## src/rtl/add_circuit_2.sv

```systemverilog
// Registered unsigned adder with carry-out: a ripple chain of full-adder cells
// feeds a result register that loads only when in_valid is high.

module add_circuit_2_fa (
  input  logic a_i,
  input  logic b_i,
  input  logic c_i,
  output logic s_o,
  output logic c_o
);

  logic p;

  assign p   = a_i ^ b_i;
  assign s_o = p ^ c_i;
  assign c_o = (a_i & b_i) | (c_i & p);

endmodule

module add_circuit_2 #(
  parameter int WIDTH = 8
) (
  input  logic             clk,
  input  logic             rst_n,
  input  logic             in_valid,
  input  logic [WIDTH-1:0] x,
  input  logic [WIDTH-1:0] y,
  output logic [WIDTH-1:0] z,
  output logic             cout,
  output logic             out_valid
);

  logic [WIDTH:0]   carry;
  logic [WIDTH-1:0] z_d;
  logic             cout_d;
  logic [WIDTH-1:0] z_q;
  logic             cout_q;
  logic             out_valid_q;

  assign carry[0] = 1'b0;

  generate
    for (genvar gi = 0; gi < WIDTH; gi++) begin : g_bit
      add_circuit_2_fa u_fa (
        .a_i (x[gi]),
        .b_i (y[gi]),
        .c_i (carry[gi]),
        .s_o (z_d[gi]),
        .c_o (carry[gi+1])
      );
    end
  endgenerate

  assign cout_d = carry[WIDTH];

  // The result register holds its value across idle cycles, so undriven
  // operands never reach z/cout while in_valid is low.
  always_ff @(posedge clk or negedge rst_n) begin
    if (!rst_n) begin
      z_q         <= '0;
      cout_q      <= 1'b0;
      out_valid_q <= 1'b0;
    end else begin
      out_valid_q <= in_valid;
      if (in_valid) begin
        z_q    <= z_d;
        cout_q <= cout_d;
      end
    end
  end

  assign z         = z_q;
  assign cout      = cout_q;
  assign out_valid = out_valid_q;

endmodule

```

## config.mk

```make
export PLATFORM = asap7
export DESIGN_NAME = add_circuit_2
export DESIGN_NICKNAME = d
export VERILOG_FILES = /design/src/rtl/add_circuit_2.sv
export SDC_FILE = /design/constraint.sdc
export NUM_CORES = 1
export LEC_CHECK = 0
export BUFFER_PORTS_ARGS = -buffer_cell BUFx2_ASAP7_75t_R
export CAP_MARGIN = 10
export CORE_MARGIN = 2
export CORE_UTILIZATION = 49
export CORNER = TC
export CTS_BUF_LIST = BUFx4_ASAP7_75t_R
export DETAILED_ROUTE_END_ITERATION = 10
export PLACE_DENSITY = 0.9
export SETUP_SLACK_MARGIN = 50.0
export SLEW_MARGIN = 20
export SYNTH_ARGS = -nofsm -noshare
export SYNTH_HDL_FRONTEND = slang
export SYNTH_SLANG_ARGS = --single-unit
```

## constraint.sdc

```tcl
# times in ps, capacitances in fF
create_clock -name clk -period 460 [get_ports clk]
set_input_delay 69 -clock clk [delete_from_list [all_inputs] [get_ports clk]]
set_output_delay 69 -clock clk [all_outputs]
set_load 10 [all_outputs]
```

# Word-level counts from Yosys, hierarchy flattened
# Cells that the tools add are included.
[word_totals]
reg_bits = 10
inputBits = 19
out_inout_bits = 10
wordCells = 40
[classes]
bitwise_logic = 37
[op_table]
columns = ["operator", "n"]
rows = [
  ["$and 1x1->1", 15],
  ["$xor 1x1->1", 15],
  ["$or 1x1->1", 7],
]

# Depth between registers and ports, before layout
# Gate-level depths: netlist (run 1).
[logic_depth]
ltp_word = 15
mapped_depth = 16

# Hierarchy
# From an unflattened synthesis (run 1), not the netlist that was laid out.
[unflattened]
cells_unflattened = 67
area_unflattened_um2 = 9.331
[modules_own_cells]
columns = ["module", "instances", "cells_per_inst", "area_per_inst_um2"]
rows = [
  ["add_circuit_2", 1, 43, 6.532],
  ["add_circuit_2_fa", 8, 3, 0.350],
]

# Least setup slack after synthesis (run 1)
# No wires, ideal clock.
[synth_timing]
kind = "input to register"
start = "input x[0]"
end = "register z_q[7] (netlist: z[7])"
arrival_ps = 399.5
t_required_ps = 440.0
path_slack_ps = 40.4
cell_stages = 16
n_path_buf = 0
path_cell_list = "AND2x6 -> FAx1 -> INVx1 -> FAx1 -> INVx1 -> FAx1 -> INVx1 -> FAx1 -> INVx1 -> FAx1 -> INVx1 -> FAx1 -> INVx1 -> FAx1 -> NAND2x1 -> OA21x2"
[synth_between]
elab_chain_cells = 14
[synth_rtl]
columns = ["item", "line_no", "source"]
rows = [
  ["start, declared", "26", "input logic [WIDTH-1:0] x,"],
  ["$and 1x1->1 (2 in series)", "16", "assign c_o = (a_i & b_i) | (c_i & p);"],
  ["$or 1x1->1", "16", ""],
  ["$and 1x1->1", "16", ""],
  ["$or 1x1->1", "16", ""],
  ["$and 1x1->1", "16", ""],
  ["$or 1x1->1", "16", ""],
  ["$and 1x1->1", "16", ""],
  ["$or 1x1->1", "16", ""],
  ["$and 1x1->1", "16", ""],
  ["$or 1x1->1", "16", ""],
  ["$and 1x1->1", "16", ""],
  ["$or 1x1->1", "16", ""],
  ["$xor 1x1->1", "15", "assign s_o = p ^ c_i;"],
  ["end signal, assigned", "66", "z_q <= z_d;"],
  ["end, declared", "36", "logic [WIDTH-1:0] z_q;"],
]
# No other way between the ends.
# A chain may end at the register's enable or synchronous reset.

# Worst setup path in the final report (run 1)
# Same ends and word-level chain as after synthesis.

==> results of run 1 <==
power groups by stage:
stage | clock [mW] | sequential, mW | combinational [mW]
floorplan | 0 | 0.0291 | 0.0310
global placement | 0 | 0.0292 | 0.0401
detailed placement | 0 | 0.0293 | 0.0406
CTS | 0.0198 | 0.0289 | 0.0407
global route | 0.0206 | 0.0290 | 0.0418
finish | 0.0195 | 0.0289 | 0.0403
state kept, by name, summed over array words and instances, names as in the netlist:
| register | count |
|---|---|
| z | 8 |
| cout | 1 |
| out_valid | 1 |
cell families (layout without fill, tap and decap cells):
| kind of cell | Yosys count | count (layout) | share of synthesized area, % |
|---|---|---|---|
| buf+inv | 18 | 47 | 12.0 |
| compound gates | 10 | 10 | 12.5 |
| flops | 10 | 10 | 45.9 |
| simple gates | 10 | 10 | 11.7 |
| fa+ha+maj | 7 | 7 | 17.3 |
| other cells | 1 | 10 | 0.530 |
layout by cell type, fill, tap and decap left out, drive strengths merged:
cell type / instances
BUF: 31
OAI21: 1
INV: 16
TIEHI: 10
AND2: 1
FA: 7
DFFASRHQN: 10
OA21: 9
NAND2: 8
NOR2: 1
routing by layer:
layer | track usage, % | share of wire, % | vias up | wire, um
M7 | 0 | 0 | - | 0
M6 | 0 | 0 | 0 | 0
M5 | 2.67 | 8.1 | 0 | 15
M4 | 2.52 | 16 | 17 | 29
M3 | 7.19 | 48 | 53 | 89
M2 | 5.57 | 27 | 323 | 50
M1 | - | - | 211 | -
worst max-delay path: stages:
cell,delay [ps]
BUFx2,18
AND2x6,25
FAx1,20
INVx1,17
FAx1,22
INVx1,17
FAx1,24
INVx1,18
FAx1,23
INVx1,17
FAx1,23
INVx1,18
FAx1,25
INVx1,18
FAx1,48
NAND2x1,17
OA21x2,24
cell type report:
cell class	instances	area [sq um]	share of cell area, %
inverters	16	0.700	6.08
tie cells	10	0.437	3.80
repair buffers	28	2.04	17.7
well taps	28	0.816	7.09
clock buffers	3	0.306	2.66
flip-flops and latches	10	3.79	32.9
multi-input cells	27	3.43	29.7
cells in the mapped netlist, drive strengths merged:
| master | number | area share (%) |
|---|---|---|
| FA | 7 | 17 |
| OAI21 | 1 | 1.4 |
| AND2 | 1 | 2.1 |
| INV | 16 | 8.5 |
| DFFASRHQN | 10 | 46 |
| NAND2 | 8 | 8.5 |
| TIEHI | 1 | 0.53 |
| OA21 | 9 | 11 |
| NOR2 | 1 | 1.1 |
| BUF | 2 | 3.5 |
metrics by stage:
step	utilization [%]	setup slack, ps	cells	cell area [sq um]	power, mW
after CTS	75.2	41.8	122	11.5	0.0894
after global routing	75.2	26.9	122	11.5	0.0915
final	75.2	44.4	122	11.5	0.0887
after floorplan	-	40.4	65	8.65	0.0601
after global placement	73.2	3.20	119	11.2	0.0693
after detailed placement	73.2	-6.82	119	11.2	0.0699
path summary, 6_finish.rpt:
| kind | endpoint | start | depth (start not counted) | slack [ps] |
|---|---|---|---|---|
| worst max-delay path | z[7] | x[0] | 17 | 44 |
| worst min-delay path | z[5] | rst_n | 1 | 20 |
| worst max register to register | z[3] | z[3] | 2 | 345 |
| worst min register to register | z[1] | z[1] | 2 | 72 |
| max in group asynchronous | z[0] | rst_n | 1 | 428 |
| min in group clk | out_valid | in_valid | 1 | 49 |
==> run_results.csv, run 1 <==
group,metric,value,unit
detailed_routing,firstDrtPassIters,2,
sta,tightestPinTransition,82.3,ps
pwr,p_per_area,7700,nW/um^2
detailed_routing,drtIter0Drc,26,
pwr,switching_share,40.7,%
global_routing,gr-total-overflow,0,
clock_tree,clk_path_buf_depth,2,
placed_design,gp_congestion,0.525,
sta,finalClockSkew,0,ps
layout,nNetsFinal,122,
clock_tree,cts_buffers,3,
flow_run,cap_violations,0,
die,fp.coreArea,15.3,sq um
synthesis,synth.ff_latch_count,10,
min_path,hold_path.class,"in2async",
detailed_routing,drt-total-wl,185,um
clock_tree,cts_max_level,1,
placed_design,port_buffers,28,
synthesis,ys_seq_area_share,45.9,%
pwr,power_frac_clock,22.0,%
pwr,leakagePower,6.67,nW
sta,finalCritPeriodShare,90.4,%
sta,hold_violations,0,
detailed_routing,wl_per_cell,1.52,um
pwr,cellInternalPower,52.6,uW
detailed_routing,route.detailed.drc,0,
detailed_routing,vias,604,
clock_tree,clock_latency,47,ps
die,dieArea,65.7,sq um
global_routing,grtUsageTotal,3.62,%
pwr,max-vdd-ir-drop,2.25,mV
clock_tree,postCtsHoldBufs,0,
sta,setup_tns,0,ps
die,start_util,53.9,%
layout,num-fill-cells,87,
setup_path,cp-start-kind,"input port",
die,std_cell_rows,14,
global_routing,grt_pass1_wl,293,um
sta,hold_slack,20.1,ps
synthesis,synth_cells,56,
pwr,comb_power_share,45.4,%
pwr,seqPwrFrac,32.6,%
layout,antennaDiodeCount,0,
setup_path,required,489,ps
setup_path,crit_fanout,2,
setup_path,cp.arrival,444,ps
global_routing,grt_pass1_vias,623,
sta,report.final.slew_viol_count,0,
layout,drive_gt1_share,43.6,%
clock_tree,cts.root.buffer_cell,"BUFx4",
die,ios,29,
pwr,power.switching,36.1,uW
global_routing,grt_max_degree,20,
status,status,"complete, no violations",
die,die_x,8.10,um
detailed_routing,detail-route-antenna-nets,0,
die,die_h,8.10,um
sta,period_needed,416,ps
setup_path,path_class,"in2reg",
sta,fmax,2410,MHz
sta,rsz0062_at_grt,"true",
clock_tree,cts_sinks,10,
synthesis,synthDistinctLibCells,10,
synthesis,syn-mean-instance-area,0.147,sq um
clock_tree,clk_pin_slew,14,ps
clock_tree,cts_resized,0,
layout,syn_to_final_growth,39.6,%
synthesis,syn_area,8.25,sq um
setup_path,endpoint_kind,"register",
synthesis,yosysWarnings,1,
sta,relSlewSlack,74.3,%
sta,setup-violations-final,0,
placed_design,dpl.hpwl,166,um
clock_tree,post-cts-setup-buffers,0,
clock_tree,cts_tree,"done",
detailed_routing,viasPerCell,4.95,
Note: power is estimated with default switching activity, not from simulation.
==> run 2, diff against run 1 <==
- CORE_MARGIN: 2 -> 1
- SLEW_MARGIN: 20 -> unset
==> run_results.csv, run 2 (synthesis gave the netlist of run 1 again) <==
group,metric,value,unit
status,status,"complete, no violations",
placed_design,gp_congestion,0.518,
sta,setup_ws,49.2,ps
layout,num-fill-cells,83,
clock_tree,cts_resized,0,
setup_path,cp-startpoint,"x[0]",
placed_design,dpl.hpwl,131,um
sta,period_needed,411,ps
setup_path,required,491,ps
clock_tree,cts_buffers,3,
setup_path,reg2reg_setup_slack,349,ps
setup_path,crit_buf_inv,7,
layout,nNetsFinal,122,
detailed_routing,drt-total-wl,151,um
detailed_routing,wl_m2,41,um
layout,syn_to_final_growth,40.3,%
detailed_routing,vias,571,
sta,rsz0062_at_grt,"true",
sta,report.final.slew_viol_count,0,
die,std_cell_rows,14,
setup_path,crit_top_cell,"FAx1",
die,dieArea,37.2,sq um
setup_path,path_delay_family,"adder cells",
die,die_x,6.10,um
layout,final_cell_mix,"BUFx2, INVx1, DFFASRHQNx1, TIEHIx1, OA21x2",
placed_design,place_area,11.2,sq um
clock_tree,cts.root.buffer_cell,"BUFx4",
setup_path,slowest_delay,48,ps
die,ios,29,
detailed_routing,route.detailed.drc,0,
detailed_routing,detail-route-antenna-nets,0,
pwr,p_per_area,7850,nW/um^2
sta,tightestPinTransition,81.8,ps
die,fp.coreArea,15.3,sq um
setup_path,cp.arrival,442,ps
detailed_routing,drtIter0Drc,19,
setup_path,cp_slowest_cell,"FAx1",
placed_design,port_buffers,28,
min_path,hold_path.class,"in2async",
layout,drive_gt1_share,44.2,%
clock_tree,cts_max_level,1,
setup_path,path_class,"in2reg",
global_routing,gr-total-overflow,0,
layout,fin_area,11.6,sq um
setup_path,crit_chain,"BUFx2, AND2x6, FAx1, INVx1, FAx1, INVx1, FAx1, INVx1, FAx1, INVx1, FAx1, INVx1, FAx1, INVx1, FAx1, NAND2x1, OA21x2",
pwr,leakagePower,6.72,nW
pwr,max-vdd-ir-drop,1.65,mV
sta,finalCritPeriodShare,89.3,%
detailed_routing,routed-wl-m4,21,um
detailed_routing,firstDrtPassIters,2,
detailed_routing,wl_m3,71,um
sta,finalClockSkew,0,ps
detailed_routing,viasPerCell,4.64,
layout,largest_register_ffs,8,
flow_run,cap_violations,0,
global_routing,grtUsageTotal,6.33,%
clock_tree,clk_pin_slew,16,ps
setup_path,endpoint_kind,"register",
detailed_routing,wl_per_cell,1.23,um
global_routing,grt_pass1_vias,664,
setup_path,r2r_end,"z[6]",
setup_path,crit_fanout,2,
sta,hold_violations,0,
setup_path,cp-start-kind,"input port",
setup_path,reg2reg_depth,2,
layout,final_common_cell,"BUFx2",
setup_path,reg2reg_from,"z[6]",
global_routing,grt_max_degree,20,
clock_tree,postCtsHoldBufs,0,
sta,setup-violations-final,0,
clock_tree,cts_sinks,10,
die,start_util,53.9,%
setup_path,crit_cells,17,
setup_path,setup.worst_path.end,"z[7]",
clock_tree,cts_tree,"done",
die,die_h,6.10,um
clock_tree,clock_latency,48,ps
global_routing,grt_pass1_wl,271,um
layout,antennaDiodeCount,0,
sta,fmax,2430,MHz
clock_tree,clk_path_buf_depth,2,
sta,relSlewSlack,74.4,%
placed_design,post-place-ws,-4.83,ps
## run 2: changes by cell type in the layout (fill, tap and decap cells not counted)
cell / before / now
INVx2: 0 / 1
## run 2: repair_timing
item | 4_1_cts | 5_1_grt
setup buffers | 0 | 0
cloned | 0 | 0
setup endpoints to repair | 1 | 1
## run 2: final cells by class
type	instances	area, sq um	share of cell area [%]
multi-input cells	27	3.43	29.6
clock buffers	3	0.306	2.64
clock inverters	1	0.0583	0.504
inverters	16	0.700	6.05
flip-flops and latches	10	3.79	32.7
repair buffers	28	2.04	17.6
well taps	28	0.816	7.05
tie cells	10	0.437	3.78
## run 2: metal layers
layer / up-vias / global-route usage (%) / part of all wire (%)
M7: - / 0 / 0
M6: 0 / 0 / 0
M5: 0 / 5.58 / 11
M4: 19 / 4.49 / 14
M3: 36 / 11.9 / 47
M2: 304 / 9.76 / 27
M1: 212 / - / -
## run 2: how the worst min path moves through the flow
stage                     start    to  slack [ps]  depth (start not counted)
final                     rst_n  z[5]          18                          1
after global routing      rst_n  z[5]          18                          1
after CTS                 rst_n  z[5]          19                          1
after detailed placement  rst_n  z[5]          72                          1
after global placement    rst_n  z[5]          72                          1
after floorplan           rst_n  cout          48                          0
## run 2: power breakdown
part	internal [mW]	leakage (nW)	switching, mW
Sequential	0.0276	1.86	0.00113
Combinational	0.0133	4.45	0.0268
Clock	0.0122	0.409	0.00978
Total	0.0531	6.72	0.0377
## run 2: stage by stage
stage	utilization (%)	setup TNS, ps	cells	hold slack, ps	power, mW
3_5_place_dp	73.2	-4.83	119	72.2	0.0695
3_3_place_gp	73.2	0	119	71.5	0.0690
4_1_cts	75.6	0	123	18.9	0.0912
6_report	75.6	0	123	18.4	0.0909
2_1_floorplan	-	0	65	47.8	0.0601
5_1_grt	75.6	0	123	18.4	0.0939
==> run 3, diff against run 2 <==
- CORE_UTILIZATION: 49 -> 30
- PLACE_DENSITY: 0.9 -> 0.64
==> run_results.csv, run 3 (synthesis gave the netlist of run 1 again) <==
group,metric,value,unit
setup_path,reg2reg_from,"z[5]",
clock_tree,clk_path_buf_depth,2,
sta,rsz0062_at_grt,"true",
detailed_routing,detail-route-antenna-nets,0,
setup_path,r2r_end,"z[5]",
clock_tree,cts.root.buffer_cell,"BUFx4",
setup_path,path_class,"in2reg",
detailed_routing,routed-wl-m4,20,um
detailed_routing,wl_m3,63,um
pwr,p_per_area,7370,nW/um^2
sta,tightestPinTransition,80.8,ps
clock_tree,postCtsHoldBufs,0,
layout,drive_gt1_share,45.4,%
layout,final_cell_mix,"BUFx2, INVx1, DFFASRHQNx1, TIEHIx1, OA21x2",
placed_design,dp_cells,132,
sta,period_needed,409,ps
layout,final_cells,135,
setup_path,cp-startpoint,"x[0]",
setup_path,reg2reg_setup_slack,350,ps
sta,finalClockSkew,0,ps
sta,fmax,2450,MHz
detailed_routing,drtIter0Drc,26,
clock_tree,cts_sinks,10,
clock_tree,clk_pin_slew,14,ps
sta,setup_tns,0,ps
die,ios,29,
global_routing,grt_pass1_vias,631,
die,fp.coreArea,26.6,sq um
sta,hold_slack,20.5,ps
global_routing,grtUsageTotal,4.01,%
status,status,"complete, no violations",
clock_tree,cts_tree,"done",
detailed_routing,viasPerCell,4.27,
layout,largest_register_ffs,8,
die,die_x,7.24,um
sta,setup-violations-final,0,
placed_design,dpl.hpwl,131,um
layout,syn_to_final_growth,46.3,%
clock_tree,cts_max_level,1,
global_routing,grt_pass1_wl,248,um
layout,antennaDiodeCount,0,
clock_tree,cts_buffers,3,
flow_run,cap_violations,0,
die,die_h,7.24,um
detailed_routing,wl_per_cell,1.07,um
setup_path,required,489,ps
die,dieArea,52.5,sq um
pwr,leakagePower,7.00,nW
setup_path,reg2reg_depth,2,
sta,hold_violations,0,
min_path,hold_path.class,"in2async",
sta,finalCritPeriodShare,88.9,%
setup_path,cp-start-kind,"input port",
placed_design,gp_congestion,0.495,
clock_tree,clock_latency,46,ps
placed_design,port_buffers,28,
die,std_cell_rows,19,
setup_path,crit_fanout,2,
detailed_routing,drt-total-wl,145,um
detailed_routing,firstDrtPassIters,2,
detailed_routing,dr.max_layer_used,"M5",
detailed_routing,route.detailed.drc,0,
setup_path,endpoint_kind,"register",
layout,nNetsFinal,125,
pwr,total_power,89.0,uW
clock_tree,post-cts-setup-buffers,0,
die,start_util,31.0,%
setup_path,cp.arrival,438,ps
sta,relSlewSlack,74.7,%
detailed_routing,vias,576,
sta,report.final.slew_viol_count,0,
layout,final_common_cell,"BUFx2",
detailed_routing,wl_m2,45,um
global_routing,grt_max_degree,20,
global_routing,gr-total-overflow,0,
pwr,max-vdd-ir-drop,2.52,mV
## run 3: cell count changes in the layout (fill, tap and decap cells not counted)
cell	before	now
BUFx3	0	3
INVx2	1	0
## run 3: critical path, cell delays in order
cell	delay, ps
BUFx2	17
AND2x6	24
FAx1	19
INVx1	17
FAx1	22
INVx1	17
FAx1	23
INVx1	18
FAx1	24
INVx1	18
FAx1	22
INVx1	17
FAx1	22
INVx1	17
FAx1	49
NAND2x1	17
OA21x2	24
## run 3: how the worst max path moves through the flow
stage,endpoint,slack [ps],cells past startpoint
final,z[7],51,17
after detailed placement,z[7],-2,17
after global placement,z[7],5,17
after global routing,z[7],27,17
after CTS,z[7],47,17
after floorplan,z[7],40,16
## run 3: layout make-up
| type | count | area, sq um |
|---|---|---|
| Clock buffer | 3 | 0.306 |
| Fill cell | 155 | 14.5 |
| Inverter | 16 | 0.700 |
| Multi-Input combinational cell | 27 | 3.43 |
| Sequential cell | 10 | 3.79 |
| Tap cell | 38 | 1.11 |
| Tie cell | 10 | 0.437 |
| Timing Repair Buffer | 31 | 2.30 |
## run 3: through the flow
stage          util [%]  area (sq um)  setup slack, ps
4_1_cts            45.4          12.1             47.1
2_1_floorplan         -          8.65             40.4
5_1_grt            45.4          12.1             26.8
3_3_place_gp       44.2          11.8             5.28
3_5_place_dp       44.2          11.8            -1.96
6_report           45.4          12.1             51.1
## run 3: timing repair
action                                  4_1_cts  5_1_grt
gates resized for setup                       0        0
gates cloned                                  0        0
endpoints found under the setup margin        1        1
## run 3: per-layer routing
| metal | up-vias | GRT usage [%] |
|---|---|---|
| M3 | 37 | 6.95 |
| M4 | 16 | 3.09 |
| M5 | 0 | 3.32 |
| M2 | 306 | 6.86 |
| M7 | - | 0 |
| M6 | 0 | 0 |
| M1 | 217 | - |
## run 3: where the power goes
group,leakage (nW),switching (mW),internal [mW]
registers,1.86,0.00115,0.0276
logic,4.78,0.0267,0.0138
clock network,0.358,0.00801,0.0117
total,7.00,0.0358,0.0531
